File: src/rtl/cpu6502_pkg.sv
// Shared types and constants for the 6502/6507 front end: fetch sequencer
// states, locally executed opcodes and the hardware vector addresses.
package cpu6502_pkg;

  typedef enum logic [3:0] {
    ST_RST_L,
    ST_RST_H,
    ST_FETCH,
    ST_NOP_W,
    ST_JA_L,
    ST_JA_H,
    ST_JI_L,
    ST_JI_H,
    ST_JI_PL,
    ST_JI_PH,
    ST_HAND
  } fetch_state_t;

  localparam logic [7:0] OP_JMP_ABS = 8'h4C;
  localparam logic [7:0] OP_JMP_IND = 8'h6C;
  localparam logic [7:0] OP_NOP     = 8'hEA;

  localparam logic [15:0] VEC_NMI   = 16'hFFFA;
  localparam logic [15:0] VEC_RESET = 16'hFFFC;
  localparam logic [15:0] VEC_IRQ   = 16'hFFFE;

endpackage

File: src/rtl/cpu6502_pc.sv
// 16-bit program counter: load has priority over increment, otherwise holds.
// Increment wraps naturally from FFFF to 0000.
module cpu6502_pc (
  input  logic        clk,
  input  logic        reset,
  input  logic        inc,
  input  logic        ld,
  input  logic [15:0] ld_val,
  output logic [15:0] pc
);

  always_ff @(posedge clk or posedge reset) begin
    if (reset) begin
      pc <= 16'h0000;
    end else if (ld) begin
      pc <= ld_val;
    end else if (inc) begin
      pc <= pc + 16'd1;
    end
  end

endmodule

File: src/rtl/cpu6502_fetch_seq.sv
// Program-counter / instruction-fetch sequencer: reset vector, opcode fetch,
// local JMP abs / JMP ind / NOP, and valid/ready handoff of other opcodes.
// Define CPU6502_JMP_IND_PAGE_BUG_EN to reproduce the NMOS JMP (ind) page wrap.
module cpu6502_fetch_seq
  import cpu6502_pkg::*;
#(
  parameter int          ADDR_W    = 13,
  parameter logic [15:0] RESET_VEC = 16'hFFFC
) (
  input  logic              Clk,
  input  logic              Reset,
  output logic [ADDR_W-1:0] Addr,
  output logic              R_W,
  input  logic [7:0]        Din,
  input  logic              rdy,
  output logic              sync,
  output logic              op_valid,
  output logic [7:0]        op_code,
  output logic [15:0]       op_pc,
  input  logic              op_ready,
  input  logic              pc_ld,
  input  logic [15:0]       pc_ld_val
);

  fetch_state_t state, state_next;
  logic [7:0]   ir, ir_next;
  logic [7:0]   tmp, tmp_next;
  logic [15:0]  ptr, ptr_d;
  logic [15:0]  ptr_inc;
  logic [15:0]  pc;
  logic         pc_inc_en;
  logic         pc_load_en;
  logic [15:0]  pc_load_val;
  logic [15:0]  addr_full;

`ifdef CPU6502_JMP_IND_PAGE_BUG_EN
  assign ptr_inc = {ptr[15:8], ptr[7:0] + 8'd1};
`else
  assign ptr_inc = ptr + 16'd1;
`endif

  cpu6502_pc u_pc (
    .clk    (Clk),
    .reset  (Reset),
    .inc    (pc_inc_en),
    .ld     (pc_load_en),
    .ld_val (pc_load_val),
    .pc     (pc)
  );

  always_ff @(posedge Clk or posedge Reset) begin
    if (Reset) begin
      state <= ST_RST_L;
      ir    <= 8'h00;
      tmp   <= 8'h00;
      ptr   <= 16'h0000;
    end else begin
      state <= state_next;
      ir    <= ir_next;
      tmp   <= tmp_next;
      ptr   <= ptr_d;
    end
  end

  // Every read state waits on rdy; only the handoff state ignores it.
  always_comb begin
    state_next  = state;
    ir_next     = ir;
    tmp_next    = tmp;
    ptr_d       = ptr;
    pc_inc_en   = 1'b0;
    pc_load_en  = 1'b0;
    pc_load_val = pc;
    addr_full   = pc;
    case (state)
      ST_RST_L: begin
        addr_full = RESET_VEC;
        if (rdy) begin
          tmp_next   = Din;
          state_next = ST_RST_H;
        end
      end
      ST_RST_H: begin
        addr_full = RESET_VEC + 16'd1;
        if (rdy) begin
          pc_load_en  = 1'b1;
          pc_load_val = {Din, tmp};
          state_next  = ST_FETCH;
        end
      end
      ST_FETCH: begin
        if (rdy) begin
          ir_next   = Din;
          pc_inc_en = 1'b1;
          case (Din)
            OP_JMP_ABS: state_next = ST_JA_L;
            OP_JMP_IND: state_next = ST_JI_L;
            OP_NOP:     state_next = ST_NOP_W;
            default:    state_next = ST_HAND;
          endcase
        end
      end
      ST_NOP_W: begin
        if (rdy) begin
          state_next = ST_FETCH;
        end
      end
      ST_JA_L, ST_JI_L: begin
        if (rdy) begin
          tmp_next   = Din;
          pc_inc_en  = 1'b1;
          state_next = (state == ST_JA_L) ? ST_JA_H : ST_JI_H;
        end
      end
      ST_JA_H: begin
        if (rdy) begin
          pc_load_en  = 1'b1;
          pc_load_val = {Din, tmp};
          state_next  = ST_FETCH;
        end
      end
      ST_JI_H: begin
        if (rdy) begin
          ptr_d      = {Din, tmp};
          state_next = ST_JI_PL;
        end
      end
      ST_JI_PL: begin
        addr_full = ptr;
        if (rdy) begin
          tmp_next   = Din;
          state_next = ST_JI_PH;
        end
      end
      ST_JI_PH: begin
        addr_full = ptr_inc;
        if (rdy) begin
          pc_load_en  = 1'b1;
          pc_load_val = {Din, tmp};
          state_next  = ST_FETCH;
        end
      end
      ST_HAND: begin
        if (op_ready) begin
          pc_load_en  = pc_ld;
          pc_load_val = pc_ld_val;
          state_next  = ST_FETCH;
        end
      end
      default: begin
        state_next = ST_RST_L;
      end
    endcase
  end

  assign Addr     = ADDR_W'(addr_full);
  assign R_W      = 1'b1;
  assign sync     = (state == ST_FETCH);
  assign op_valid = (state == ST_HAND);
  assign op_code  = ir;
  assign op_pc    = pc;

endmodule

File: config.mk
export PLATFORM = asap7
export DESIGN_NAME = cpu6502_fetch_seq
export DESIGN_NICKNAME = d
export VERILOG_FILES = /design/src/rtl/cpu6502_pkg.sv /design/src/rtl/cpu6502_pc.sv /design/src/rtl/cpu6502_fetch_seq.sv
export SDC_FILE = /design/constraint.sdc
export NUM_CORES = 1
export LEC_CHECK = 0
export ABC_CLOCK_PERIOD_IN_PS = 660
export BUFFER_PORTS_ARGS = -buffer_cell BUFx4_ASAP7_75t_R
export CORE_MARGIN = 1.5
export CORE_UTILIZATION = 54
export CORNER = WC
export DETAILED_ROUTE_END_ITERATION = 8
export PLACE_DENSITY = 0.79
export SLEW_MARGIN = 20
export SYNTH_ARGS = -nofsm -noshare
export SYNTH_HDL_FRONTEND = slang
export SYNTH_SLANG_ARGS = --single-unit
File: constraint.sdc
# times in ps, capacitances in fF
create_clock -name Clk -period 660 [get_ports Clk]
set_input_delay 132 -clock Clk [delete_from_list [all_inputs] [get_ports Clk]]
set_output_delay 132 -clock Clk [all_outputs]
set_load 2 [all_outputs]
==> summary by stage, run 1 <==
Min path
The type of the most critical hold path is in -> reg.

Timing
Setup violations remaining at the end of the flow were counted as 2. The maximum clock rate is 1.50 GHz. Setup repair after global routing could not meet its margin everywhere. The final critical path takes up 101% of the cycle. Final hold analysis gives a worst-case slack of 72.8 ps.

After layout, the minimum clock period comes to around 670 ps. The accumulated negative setup slack is -8.67 ps. The final worst clock skew is around 10 ps. The worst-margin pin slew is 220 ps. The count of final hold-check violations is 0. Across all setup checks in the final design, the least slack found is -6.44 ps.

The worst slew slack as a fraction of its limit is 31.3%. The total count of max-transition violations in the final report came to 0.

Detailed routing
The detailed-route wire length is 1080 um. The count of nets left with antenna violations after detail routing is 0. The detailed-route wire length per cell is 1.99 um. The total via count after detailed routing is roughly 3800. After the first detailed-routing iteration, the DRC count stood at 79. The number of detailed-routing iterations run before antenna repair is 2. In the routed layout, each cell is associated on average with a via count of 6.89. For this run, design rule violations remaining after detail routing come to 0.

Clock tree
The clock drives 49 sinks. TritonCTS built the clock tree. The clock passes through at most 2 buffers. The clock latency on the worst-skew pair is 92 ps. The root buffer cell chosen for the clock tree is BUFx2_ASAP7_75t_R.

The CTS H-tree depth is 2. After clock tree synthesis, the clock-pin slew on the worst setup and hold paths is 81 ps. In this run, post-CTS hold repair placed 0 buffers. The total CTS buffers is 5.

Yosys
The instance count of the mapped netlist is between 300 and 400. In the synthesized netlist the async set-or-reset flop fraction comes to 100%. By instance count, the leading cell after synthesis is DFFASRHQNx1_ASAP7_75t_R.

Sorting the synthesized cells by area gives the leading types as DFFASRHQNx1_ASAP7_75t_R (39%), OA21x2_ASAP7_75t_R (7.8%), NAND2x1_ASAP7_75t_R (5.8%), OR3x1_ASAP7_75t_R (4.7%), AO21x1_ASAP7_75t_R (4.4%). The post-synthesis area per instance is 0.133 um^2. The largest total area in the synthesized netlist belongs to DFFASRHQNx1_ASAP7_75t_R. The count of unique library cells instantiated by Yosys is 32. The synthesized design devotes to its leading area cell type 38.5% of total area. The synthesized design contains slightly below 50 register bits. The post-synthesis cell area is 48.2 um^2.

The warning count from the yosys run is 1. The dominant synthesized flop cell is DFFASRHQNx1_ASAP7_75t_R. After synthesis, the most frequently instantiated cells are DFFASRHQNx1_ASAP7_75t_R (49), INVx1_ASAP7_75t_R (37), OA21x2_ASAP7_75t_R (37).

The sequential area share after synthesis is 38.5%.

Critical path
In this design, the stage delay of the slowest critical-path cell is 113 ps. STA classifies the critical path startpoint as a flop. For this design, the slowest cell found on the critical path is DFFASRHQNx1_ASAP7_75t_R.

Together, buffers and inverters on the worst path number 1. The top cell family by delay on the critical path is simple AND/OR/NAND/NOR gates. STA classifies the critical path endpoint as a primary output. The critical path is of the reg -> out type. The most repeated library cell on the critical path is OR4x1_ASAP7_75t_R. The largest fanout on the critical path is 4. STA puts the critical path data required time at 528 ps. Traced cell by cell, the critical path runs through OR5x1 -> OR4x1 -> OR4x1 -> XNOR2x1 -> AOI22x1 -> BUFx6f.

The arrival time of data at the critical path endpoint is around 530 ps.

Global routing
The largest net degree at the start of global routing is 32. The first global-routing pass estimated 1700 um of wire. Across every metal layer, demand over resource in global routing totals 8.59%.

After global routing the overflow that remains totals 0. The via count of the first global-routing pass is ~3400.

Pwr
The completed layout was analyzed and its total power is roughly 0.00042 W. The leakage power total is 622 nW. The worst-case IR drop observed on VDD is 1.83 mV.

In this run the power density over the cells is around 7100 nW/um^2.

Die
The starting density of the core is a little under three fifths. After floorplanning, the core was divided into 34 placement rows. The core region is 86.3 um^2. The floorplan die width is 12.5 um.

The total die area is 155 um^2. The height of the chip is 12.5 um. During I/O placement, the number of pins put on the boundary was 69.

Placement
Detailed placement ended at an HPWL of 842 um. Including well taps, the total number of placed cells is 528. The weighted congestion at the end of routability-driven global placement is 0.565. During placement, the flow inserted port buffers numbering 67.

Status
The run finished, with violations left. The checks that failed: negative setup slack.

Layout
The net count of the finished layout is ~500. 0 antenna diodes ended up in the layout. The utilization after layout is about 70%. The signed area change from the synthesized netlist to the final layout is 23.2%.

The fill cell total of the finished layout is around 500. For this run, the number of standard cells in the final layout without fillers is 546. The post-route netlist has 38.7% of its cells at a drive strength greater than 1.

Flow run
Max-cap violations in this run came to 0.
## repair_timing
action / CTS / global route
setup endpoints to repair: 6 / 11
pin swaps: 8 / 9
hold endpoints to repair: 0 / 0
resized for setup: 9 / 7
setup buffers: 2 / 6
## per-stage QoR
step	instance area, um^2	setup slack [ps]
global route	59.4	-19.9
detailed placement	57.6	65.4
global placement	57.3	68.6
finish	59.4	-6.44
floorplan	50.4	87.3
CTS	58.6	-8.28
## power breakdown
group	internal (W)	total [W]	switching (W)
Combinational	0.000139	0.000251	0.000112
Clock	0.00000889	0.0000346	0.0000257
Sequential	0.000105	0.000137	0.0000314
Total	0.000253	0.000423	0.000169
## state kept, by name, summed over array words and instances (netlist names)
register and cells:
state 4, tmp 8, u_pc.pc 16, ptr 13, op_code 8
## worst reg2reg max path, stage by stage, from the launching register on
cell	delay, ps
DFFASRHQNx1_ASAP7_75t_R	105
BUFx2_ASAP7_75t_R	69
INVx1_ASAP7_75t_R	45
OA211x2_ASAP7_75t_R	83
AOI22x1_ASAP7_75t_R	54
BUFx3_ASAP7_75t_R	51
BUFx4f_ASAP7_75t_R	38
BUFx3_ASAP7_75t_R	37
AND3x1_ASAP7_75t_R	38
AO21x1_ASAP7_75t_R	24
## area by class of cell
cell class	instances	area (um^2)	share of cell area, %
Timing Repair Buffer	92	9.14	15.4
Tie cell	50	2.19	3.68
Multi-Input combinational cell	241	25.2	42.3
Tap cell	68	1.98	3.34
Sequential cell	49	18.6	31.3
Inverter	38	1.69	2.85
Clock buffer	5	0.365	0.613
Clock inverter	3	0.321	0.540
## layout by cell type, fill, tap and decap left out, types with 6 or more instances in the layout
master / count
BUFx4_ASAP7_75t_R: 60
TIEHIx1_ASAP7_75t_R: 50
BUFx4f_ASAP7_75t_R: 6
DFFASRHQNx1_ASAP7_75t_R: 49
OA21x2_ASAP7_75t_R: 37
OR3x1_ASAP7_75t_R: 26
NOR2x1_ASAP7_75t_R: 8
AOI21x1_ASAP7_75t_R: 14
INVx1_ASAP7_75t_R: 36
AOI22x1_ASAP7_75t_R: 6
AO21x1_ASAP7_75t_R: 24
AND2x2_ASAP7_75t_R: 13
XNOR2x2_ASAP7_75t_R: 8
OR4x1_ASAP7_75t_R: 7
OAI21x1_ASAP7_75t_R: 13
BUFx2_ASAP7_75t_R: 22
AND3x1_ASAP7_75t_R: 13
NAND2x1_ASAP7_75t_R: 31
OA211x2_ASAP7_75t_R: 11
## path summary, 6_finish.rpt
path                       startpoint          end  slack (ps)  cells past startpoint
hold reg to reg                ptr[7]       ptr[7]          97                      1
setup / recovery               ptr[3]     Addr[12]          -6                      6
setup reg to reg             state[0]   u_pc.pc[6]          93                      9
min in group asynchronous       Reset  u_pc.pc[12]          88                      2
hold / removal                 Din[7]       tmp[7]          73                      2
max in group asynchronous       Reset       tmp[0]         421                      3
## layer usage
| metal | vias up | GRT usage [%] | wire [um] |
|---|---|---|---|
| M2 | 2047 | 19.9 | 396 |
| M1 | 1407 | - | - |
| M5 | 0 | 2.16 | 42 |
| M4 | 45 | 2.28 | 113 |
| M3 | 261 | 17.5 | 531 |
| M6 | 0 | 0 | 0 |
| M7 | - | 0 | 0 |
## cell families (layout without fill, tap and decap cells)
kind of cell | Yosys count | in the layout | share of synthesized area (%)
AO/OA/AOI/OAI | 111 | 111 | 24.6
XOR/XNOR | 16 | 16 | 5.41
buffers and inverters | 73 | 138 | 9.34
flip-flops | 49 | 49 | 38.5
other | 1 | 50 | 0.0907
AND/OR/NAND/NOR | 114 | 114 | 22.0
(Power assumes the default switching activity.)
==> inputs of run 2 (changes only) <==
Settings changed: CELL_PAD_IN_SITES_DETAIL_PLACEMENT set to 1, CELL_PAD_IN_SITES_GLOBAL_PLACEMENT set to 1, CORE_UTILIZATION 54 to 45, CTS_CLUSTER_SIZE set to 10, PLACE_DENSITY 0.79 to not set, PLACE_DENSITY_LB_ADDON set to 0.1.
==> run 2 against run 1 <==
The run still ends with negative setup slack unresolved. Register-to-register slack better by 4 ps. Hold slack gained 1.5 ps. Sequential cell count is the same. Clock power down 4%. Critical endpoint unchanged. Largest power group unchanged.
==> summary by stage, run 2 (synthesis results as in run 1) <==
Layout
The final cell area excluding filler cells is 58.9 um^2. The flip-flop count of the largest register, all copies and words added is 16. Relative to the synthesized area, the layout overhead comes to 22.2%.

The top cell types in the final layout, fill and taps aside, are BUFx4_ASAP7_75t_R (58), TIEHIx1_ASAP7_75t_R (50), DFFASRHQNx1_ASAP7_75t_R (49), OA21x2_ASAP7_75t_R (37), INVx1_ASAP7_75t_R (36). The register containing the most flip-flops in the final layout is u_pc.pc. In the final layout, the registers with the most flip-flops are u_pc.pc: 16 flops, ptr: 13 flops.

The antenna diode instance count is 0. The most common library cell in the layout ignoring fill and taps is BUFx4_ASAP7_75t_R. The post-route netlist has 37.6% of its cells at a drive strength greater than 1. After the last flow step, the layout net total stands at between 400 and 500. The fill cell total of the finished layout is around 800.

Clock tree
In this run the clock root is driven by a BUFx2_ASAP7_75t_R. In this run, CTS created clock tree buffers numbering 5. For the worst-skew pair, the clock arrives at the later sink with an insertion delay of 91 ps. The H-tree generated during clock tree synthesis spans 2 levels. The number of clock sinks is 49. The TritonCTS clock tree is built. The clock slew at the register clock pins of the worst setup and hold paths is 77 ps. The maximum number of buffers from clock root to sink is 2.

Detailed routing
For this block, the routed nets add up to 1230 um of wire. After detailed routing, the average wire length per cell comes to roughly 2.2 um. The number of remaining DRC errors is 0. The first detailed-routing pass ran for 3 iterations. Once detail routing completed, the nets flagged for antenna violations numbered 0. The detailed router placed 3704 vias in this run. Using the TritonRoute via totals, the vias-per-cell ratio works out to a little under 7. The starting DRC count in detailed routing is approximately 120.

Placement
The weighted congestion at the end of routability-driven global placement is 0.574. Once detailed placement completed, the half-perimeter wirelength came to 941 um. In this run the cell area measured after placement is 57.6 um^2. During placement, the flow inserted port buffers numbering 67.

Pwr
The switching share of power is 40.3%. Power spread over the standard cell area amounts to between 7000 and 8000 nW/um^2. The analysis attributes to cell leakage a power of between 600 and 700 nW. The total power after layout is between 0.0004 and 0.0005 W. Per report_power, the sequential group accounts for 32.2% of the total. Summed over all nets, the switching power comes to 0.000171 W.

The peak supply drop is roughly 3.0 mV. The clock network fraction of design power is 7.8%. Combinational cells account for 59.9% of the total power. The cell-internal power is 0.000253 W.

Critical path
The kind of start point of the critical path is a flop. The reg2reg setup slack is 97 ps. The worst reg2reg path startpoint is state[0]. The delay contributed by the slowest stage of the critical path is ~110 ps.

The critical path class is reg -> out. The worst reg2reg path endpoint is u_pc.pc[14]. The launching element of the worst setup path is ptr[1]. Traced cell by cell, the critical path runs through OR5x1 -> OR4x1 -> OR4x1 -> XNOR2x1 -> AOI22x1 -> BUFx6f. The most repeated library cell on the critical path is OR4x1_ASAP7_75t_R.

In this run the worst setup path terminates at Addr[12]. The required time of the critical path is about 530 ps. On the critical path, the stage with the largest delay is an instance of DFFASRHQNx1_ASAP7_75t_R.

The worst setup path is captured at a primary output. The largest fanout on the critical path is 4. For the worst flop-to-flop path, the logic depth is 6. The arrival time of data at the critical path endpoint is 538 ps.

Timing
After layout, the worst setup slack is -10.3 ps. The total count of max-transition violations in the final report was 0. The count of final hold-check violations is 0. The final period utilization is 102%.

The worst slew slack as a fraction of its limit is approximately 29%. The worst-margin pin slew is 227 ps. The final worst clock skew is 10.6 ps. The minimum clock period is 670 ps.

Setup violations remaining at the end of the flow were counted as 3. Derived from the worst setup path, the maximum achievable clock frequency is 1.49 GHz. Setup repair after global routing could not meet its margin everywhere.

Die
The starting density of the core is between 40 and 50%. The floorplan has 37 rows. From left edge to right edge, the die measures 13.4 um. The height of the chip is 13.4 um.

The total die area is 178 um^2. The count of pins on the block boundary is slightly below 70. The standard cell core area is 103 um^2.

Global routing
In the global route stage, overall resource usage came out at between 8 and 9%. The via count of the first global-routing pass was 3500. The largest net degree at the start of global routing is 28. The global-route wire length before repair is 1890 um. The total grt overflow is 0.

Status
The run finished, with violations left. The final reports fail on negative setup slack.

Flow run
The number of max-capacitance violations reported is 0.

Min path
The min-delay analysis places its worst path in the category in -> async.
-- run 2: area by class of cell --
class                           instances  area [um^2]  share of cell area [%]
Inverter                               38         1.69                    2.87
Sequential cell                        49         18.6                    31.5
Clock buffer                            5        0.365                   0.618
Tap cell                               74         2.16                    3.66
Multi-Input combinational cell        241         25.1                    42.6
Tie cell                               50         2.19                    3.71
Timing Repair Buffer                   85         8.60                    14.6
Clock inverter                          3        0.262                   0.445
-- run 2: routing by layer --
metal	share of wire, %	track usage (%)	wire length, um	up-vias
M1	-	-	-	1392
M2	38	18.9	467	2070
M3	50	17.2	611	201
M4	8.7	2.24	107	41
M5	3.2	2.26	39	0
M6	0	0	0	0
M7	0	0	0	-
-- run 2: power by group through the flow --
stage	Combinational [W]	Clock, W	Sequential [W]
2_1_floorplan	0.000195	0	0.000125
3_3_place_gp	0.000245	0	0.000138
3_5_place_dp	0.000247	0	0.000139
4_1_cts	0.000253	0.0000338	0.000137
5_1_grt	0.000266	0.0000358	0.000139
6_report	0.000255	0.0000332	0.000137
-- run 2: per-stage QoR --
stage	util [%]	setup WS, ps	hold WS (ps)	setup TNS (ps)	std cells
after floorplan	-	87.3	89.1	0	413
after global placement	55.9	67.3	91.7	0	533
after detailed placement	55.9	65.3	95.6	0	533
final	57.2	-10.3	74.3	-19.4	545
after global routing	57.2	-30.2	65.4	-99.2	545
after CTS	56.9	-13.9	71.4	-30.9	543
-- run 2: worst min-delay path by stage --
stage                     startpoint         end  slack (ps)
after global routing          Din[7]      tmp[7]          65
after CTS                     Din[7]      tmp[7]          71
after floorplan               ptr[3]      ptr[3]          89
after global placement        ptr[3]      ptr[3]          92
final                          Reset  op_code[4]          74
after detailed placement      ptr[3]      ptr[3]          96
-- run 2: timing repair --
| item | in CTS | in global routing |
|---|---|---|
| hold buffers | 0 | 0 |
| pin swaps | 9 | 9 |
| setup buffers | 2 | 2 |
| resized for setup | 12 | 8 |
| endpoints found under the setup margin | 7 | 9 |
-- run 2: critical path: cells and delay by family (launching register included) --
kind / cells / cell delay, ps
XOR/XNOR: 1 / 37
flip-flops: 1 / 110
AND/OR/NAND/NOR: 3 / 239
buffers and inverters: 1 / 34
AO/OA/AOI/OAI: 1 / 27
==> inputs of run 3 (changes only) <==
Settings changed: CORE_MARGIN 1.5 to not set.
==> run 3 against run 2 <==
The flow still finishes with violations (negative setup slack). Hold slack got worse by 24 ps. Register-to-register slack improved by 17 ps. Total power increased by 1.1%. Critical path type unchanged. Routed wire length decreased by 2.8%. Clock power increased by 9.3%. Sequential share of layout area decreased by 0.57 points. Highest routed layer unchanged. Non-clock buffer count increased by 10. Combinational power about the same.
==> summary by stage, run 3 (synthesis results as in run 1) <==
Status
The flow ran to the end, but the final reports show violations. The checks that failed: negative setup slack.

Critical path
The kind of start point of the critical path is a flop. The required time of the critical path is 528 ps. The top cell family by delay on the critical path is simple AND/OR/NAND/NOR gates. For the worst flop-to-flop path, the logic depth is 7. The reg2reg setup slack is 114 ps.

STA classifies the critical path endpoint as a primary output. The worst-path cell with the longest stage delay is DFFASRHQNx1_ASAP7_75t_R. The combined buffer and inverter count along the critical path is 1. The critical path goes through OR5x1 -> OR4x1 -> OR4x1 -> XNOR2x1 -> AOI22x1 -> BUFx6f. The most repeated library cell on the critical path is OR4x1_ASAP7_75t_R. The startpoint identified for the worst register-to-register timing path is state[0]. Of all nets on the critical path, the largest fanout is 4. The critical path in this run is classified as reg -> out.

The worst register-to-register path ends at u_pc.pc[3]. In this design, the stage delay of the slowest critical-path cell is 110 ps. The arrival time of data at the critical path endpoint is 537 ps.

Die
The number of placement rows is 38. The total die area is 153 um^2. For this configuration, the core starts out at a cell density of between 40% and 50%. The die is 12.4 um tall.

The standard cell core area is 106 um^2. From left edge to right edge, the die measures 12.4 um. Pin placement for this block handled 69 I/O pins.

Detailed routing
The number of remaining DRC errors is 0. After detailed routing, the average wire length per cell comes to 2.14 um. The count of nets left with antenna violations after detail routing is 0. The wire length on M2 is 442 um. The length of routed M4 wiring is 95 um. The pre-antenna-repair detailed-routing pass consisted of 3 iterations. The detailed-route wire length is 1190 um. The first routing iteration left between 60 and 70 violations. Summing over every cut layer, the via total after detailed routing is 3773. Using the TritonRoute via totals, the vias-per-cell ratio works out to 6.77. The amount of wire on M3 after detailed routing is between 600 and 700 um.

Timing
The worst pin sits at a relative slew slack of between 30% and 40%. The worst-margin pin slew is 217 ps. The final critical path takes up 101% of the cycle. The total count of max-transition violations in the final report is 0. The maximum clock rate is 1.49 GHz. Setup repair after global routing could not meet its margin everywhere. The final worst clock skew is 14.0 ps.

Final hold analysis gives a worst-case slack of 50.4 ps. After layout, the worst setup slack is -9.01 ps. The minimum clock period is about 670 ps.

The count of final hold-check violations was 0. Setup violations remaining at the end of the flow were counted as 2.

Clock tree
The number of hold buffers added after CTS was 0. The clock reaches the later pin of the worst-skew pair after 96 ps. TritonCTS created 5 clock buffers.

In this run the clock root is driven by a BUFx2_ASAP7_75t_R. For this design, the sink count on the clock tree is 49. The clock tree synthesis step divided the H-tree into 2 levels. The TritonCTS clock tree is built. The maximum number of buffers from clock root to sink is 2. After clock tree synthesis, the clock-pin slew on the worst setup and hold paths is 86 ps.

Global routing
Across every metal layer, demand over resource in global routing totals 9.74%. The largest net degree at the start of global routing is 37. The first global-routing pass estimated approximately 1900 um of wire. The via count of the first global-routing pass is roughly 3700.

Global routing finished with a remaining overflow of 0.

Pwr
In this run the power density over the cells is approximately 7100 nW/um^2. Across the VDD grid, the largest voltage drop is 3.17 mV. Power comes to 0.000429 W. The leakage power total is 628 nW.

Placement
At the end of routability-driven placement, the weighted congestion stood at 0.555. Detailed placement finished with a half-perimeter wire length of 910 um. Input and output buffers added on the ports amount to 67. At the placement stage, the worst setup path has a slack of 63.5 ps. The placed instance count is 537.

Layout
Cells with a size suffix above 1 make up between 30% and 40% of the layout. The final layout net count is around 510. The filler cells instantiated in the layout total 798. The largest registers in the layout are u_pc.pc: 16 flops, ptr: 13 flops. The most common library cell in the layout ignoring fill and taps is BUFx4_ASAP7_75t_R. The number of antenna diodes in the final layout is 0. The flip-flop count of the largest register, all copies and words added is 16. The count of non-filler cells in the finished layout is 557. Ranked by flip-flop count, first place goes to u_pc.pc. The library cells used most frequently in the layout, excluding fill and tap cells, are BUFx4_ASAP7_75t_R (58), TIEHIx1_ASAP7_75t_R (50), DFFASRHQNx1_ASAP7_75t_R (49), OA21x2_ASAP7_75t_R (37), INVx1_ASAP7_75t_R (36). The signed area change from the synthesized netlist to the final layout is 24.5%.

Flow run
Across the run, the number of max-cap violations was 0.

Min path
In this run the worst hold path is classified as in -> async.
## run 3: cell types whose count changed in the layout (fill, tap and decap cells not counted)
cell,before,now
INVx3_ASAP7_75t_R,2,0
BUFx4f_ASAP7_75t_R,2,5
INVx5_ASAP7_75t_R,0,1
BUFx2_ASAP7_75t_R,19,25
BUFx6f_ASAP7_75t_R,8,9
INVx8_ASAP7_75t_R,0,1
## run 3: layout make-up
| class | instances | area (um^2) | share of cell area [%] |
|---|---|---|---|
| Multi-Input combinational cell | 241 | 25.1 | 41.8 |
| Clock buffer | 5 | 0.365 | 0.607 |
| Tap cell | 76 | 2.22 | 3.69 |
| Clock inverter | 3 | 0.365 | 0.607 |
| Inverter | 38 | 1.69 | 2.82 |
| Timing Repair Buffer | 95 | 9.54 | 15.9 |
| Tie cell | 50 | 2.19 | 3.64 |
| Sequential cell | 49 | 18.6 | 30.9 |
## run 3: through the flow
stage / utilization, % / TNS (ps) / instance area [um^2]
after floorplan: - / 0 / 50.4
after CTS: 55.7 / -41.9 / 59.0
after global routing: 56.7 / -116 / 60.0
after detailed placement: 54.6 / 0 / 57.8
after global placement: 54.6 / 0 / 57.8
final: 56.7 / -15.9 / 60.0
## run 3: worst max path at each step
stage | startpoint | endpoint | slack, ps | depth (start not counted)
after floorplan | state[0] | Addr[12] | 87 | 6
after global placement | ptr[3] | Addr[7] | 69 | 7
after detailed placement | ptr[3] | Addr[7] | 63 | 7
after CTS | ptr[3] | Addr[12] | -17 | 6
after global routing | state[0] | Addr[12] | -30 | 6
final | state[0] | Addr[12] | -9 | 6
## run 3: routing by layer
metal  track usage, %  share of wire (%)
M7                  0                  0
M6                  0                  0
M5               2.60                3.2
M4               2.59                8.0
M3               20.9                 52
M2               21.3                 37
## run 3: report_power, final
part           leakage, nW  switching (W)  internal, W  total [W]
Sequential             133      0.0000302     0.000105   0.000135
Clock                 11.4      0.0000267   0.00000954  0.0000363
Combinational          484       0.000116     0.000141   0.000257
## run 3: timing repair
item / 4_1_cts / 5_1_grt
pin swaps: 13 / 6
gates resized for setup: 13 / 7
setup buffers: 3 / 5
setup endpoints to repair: 8 / 10
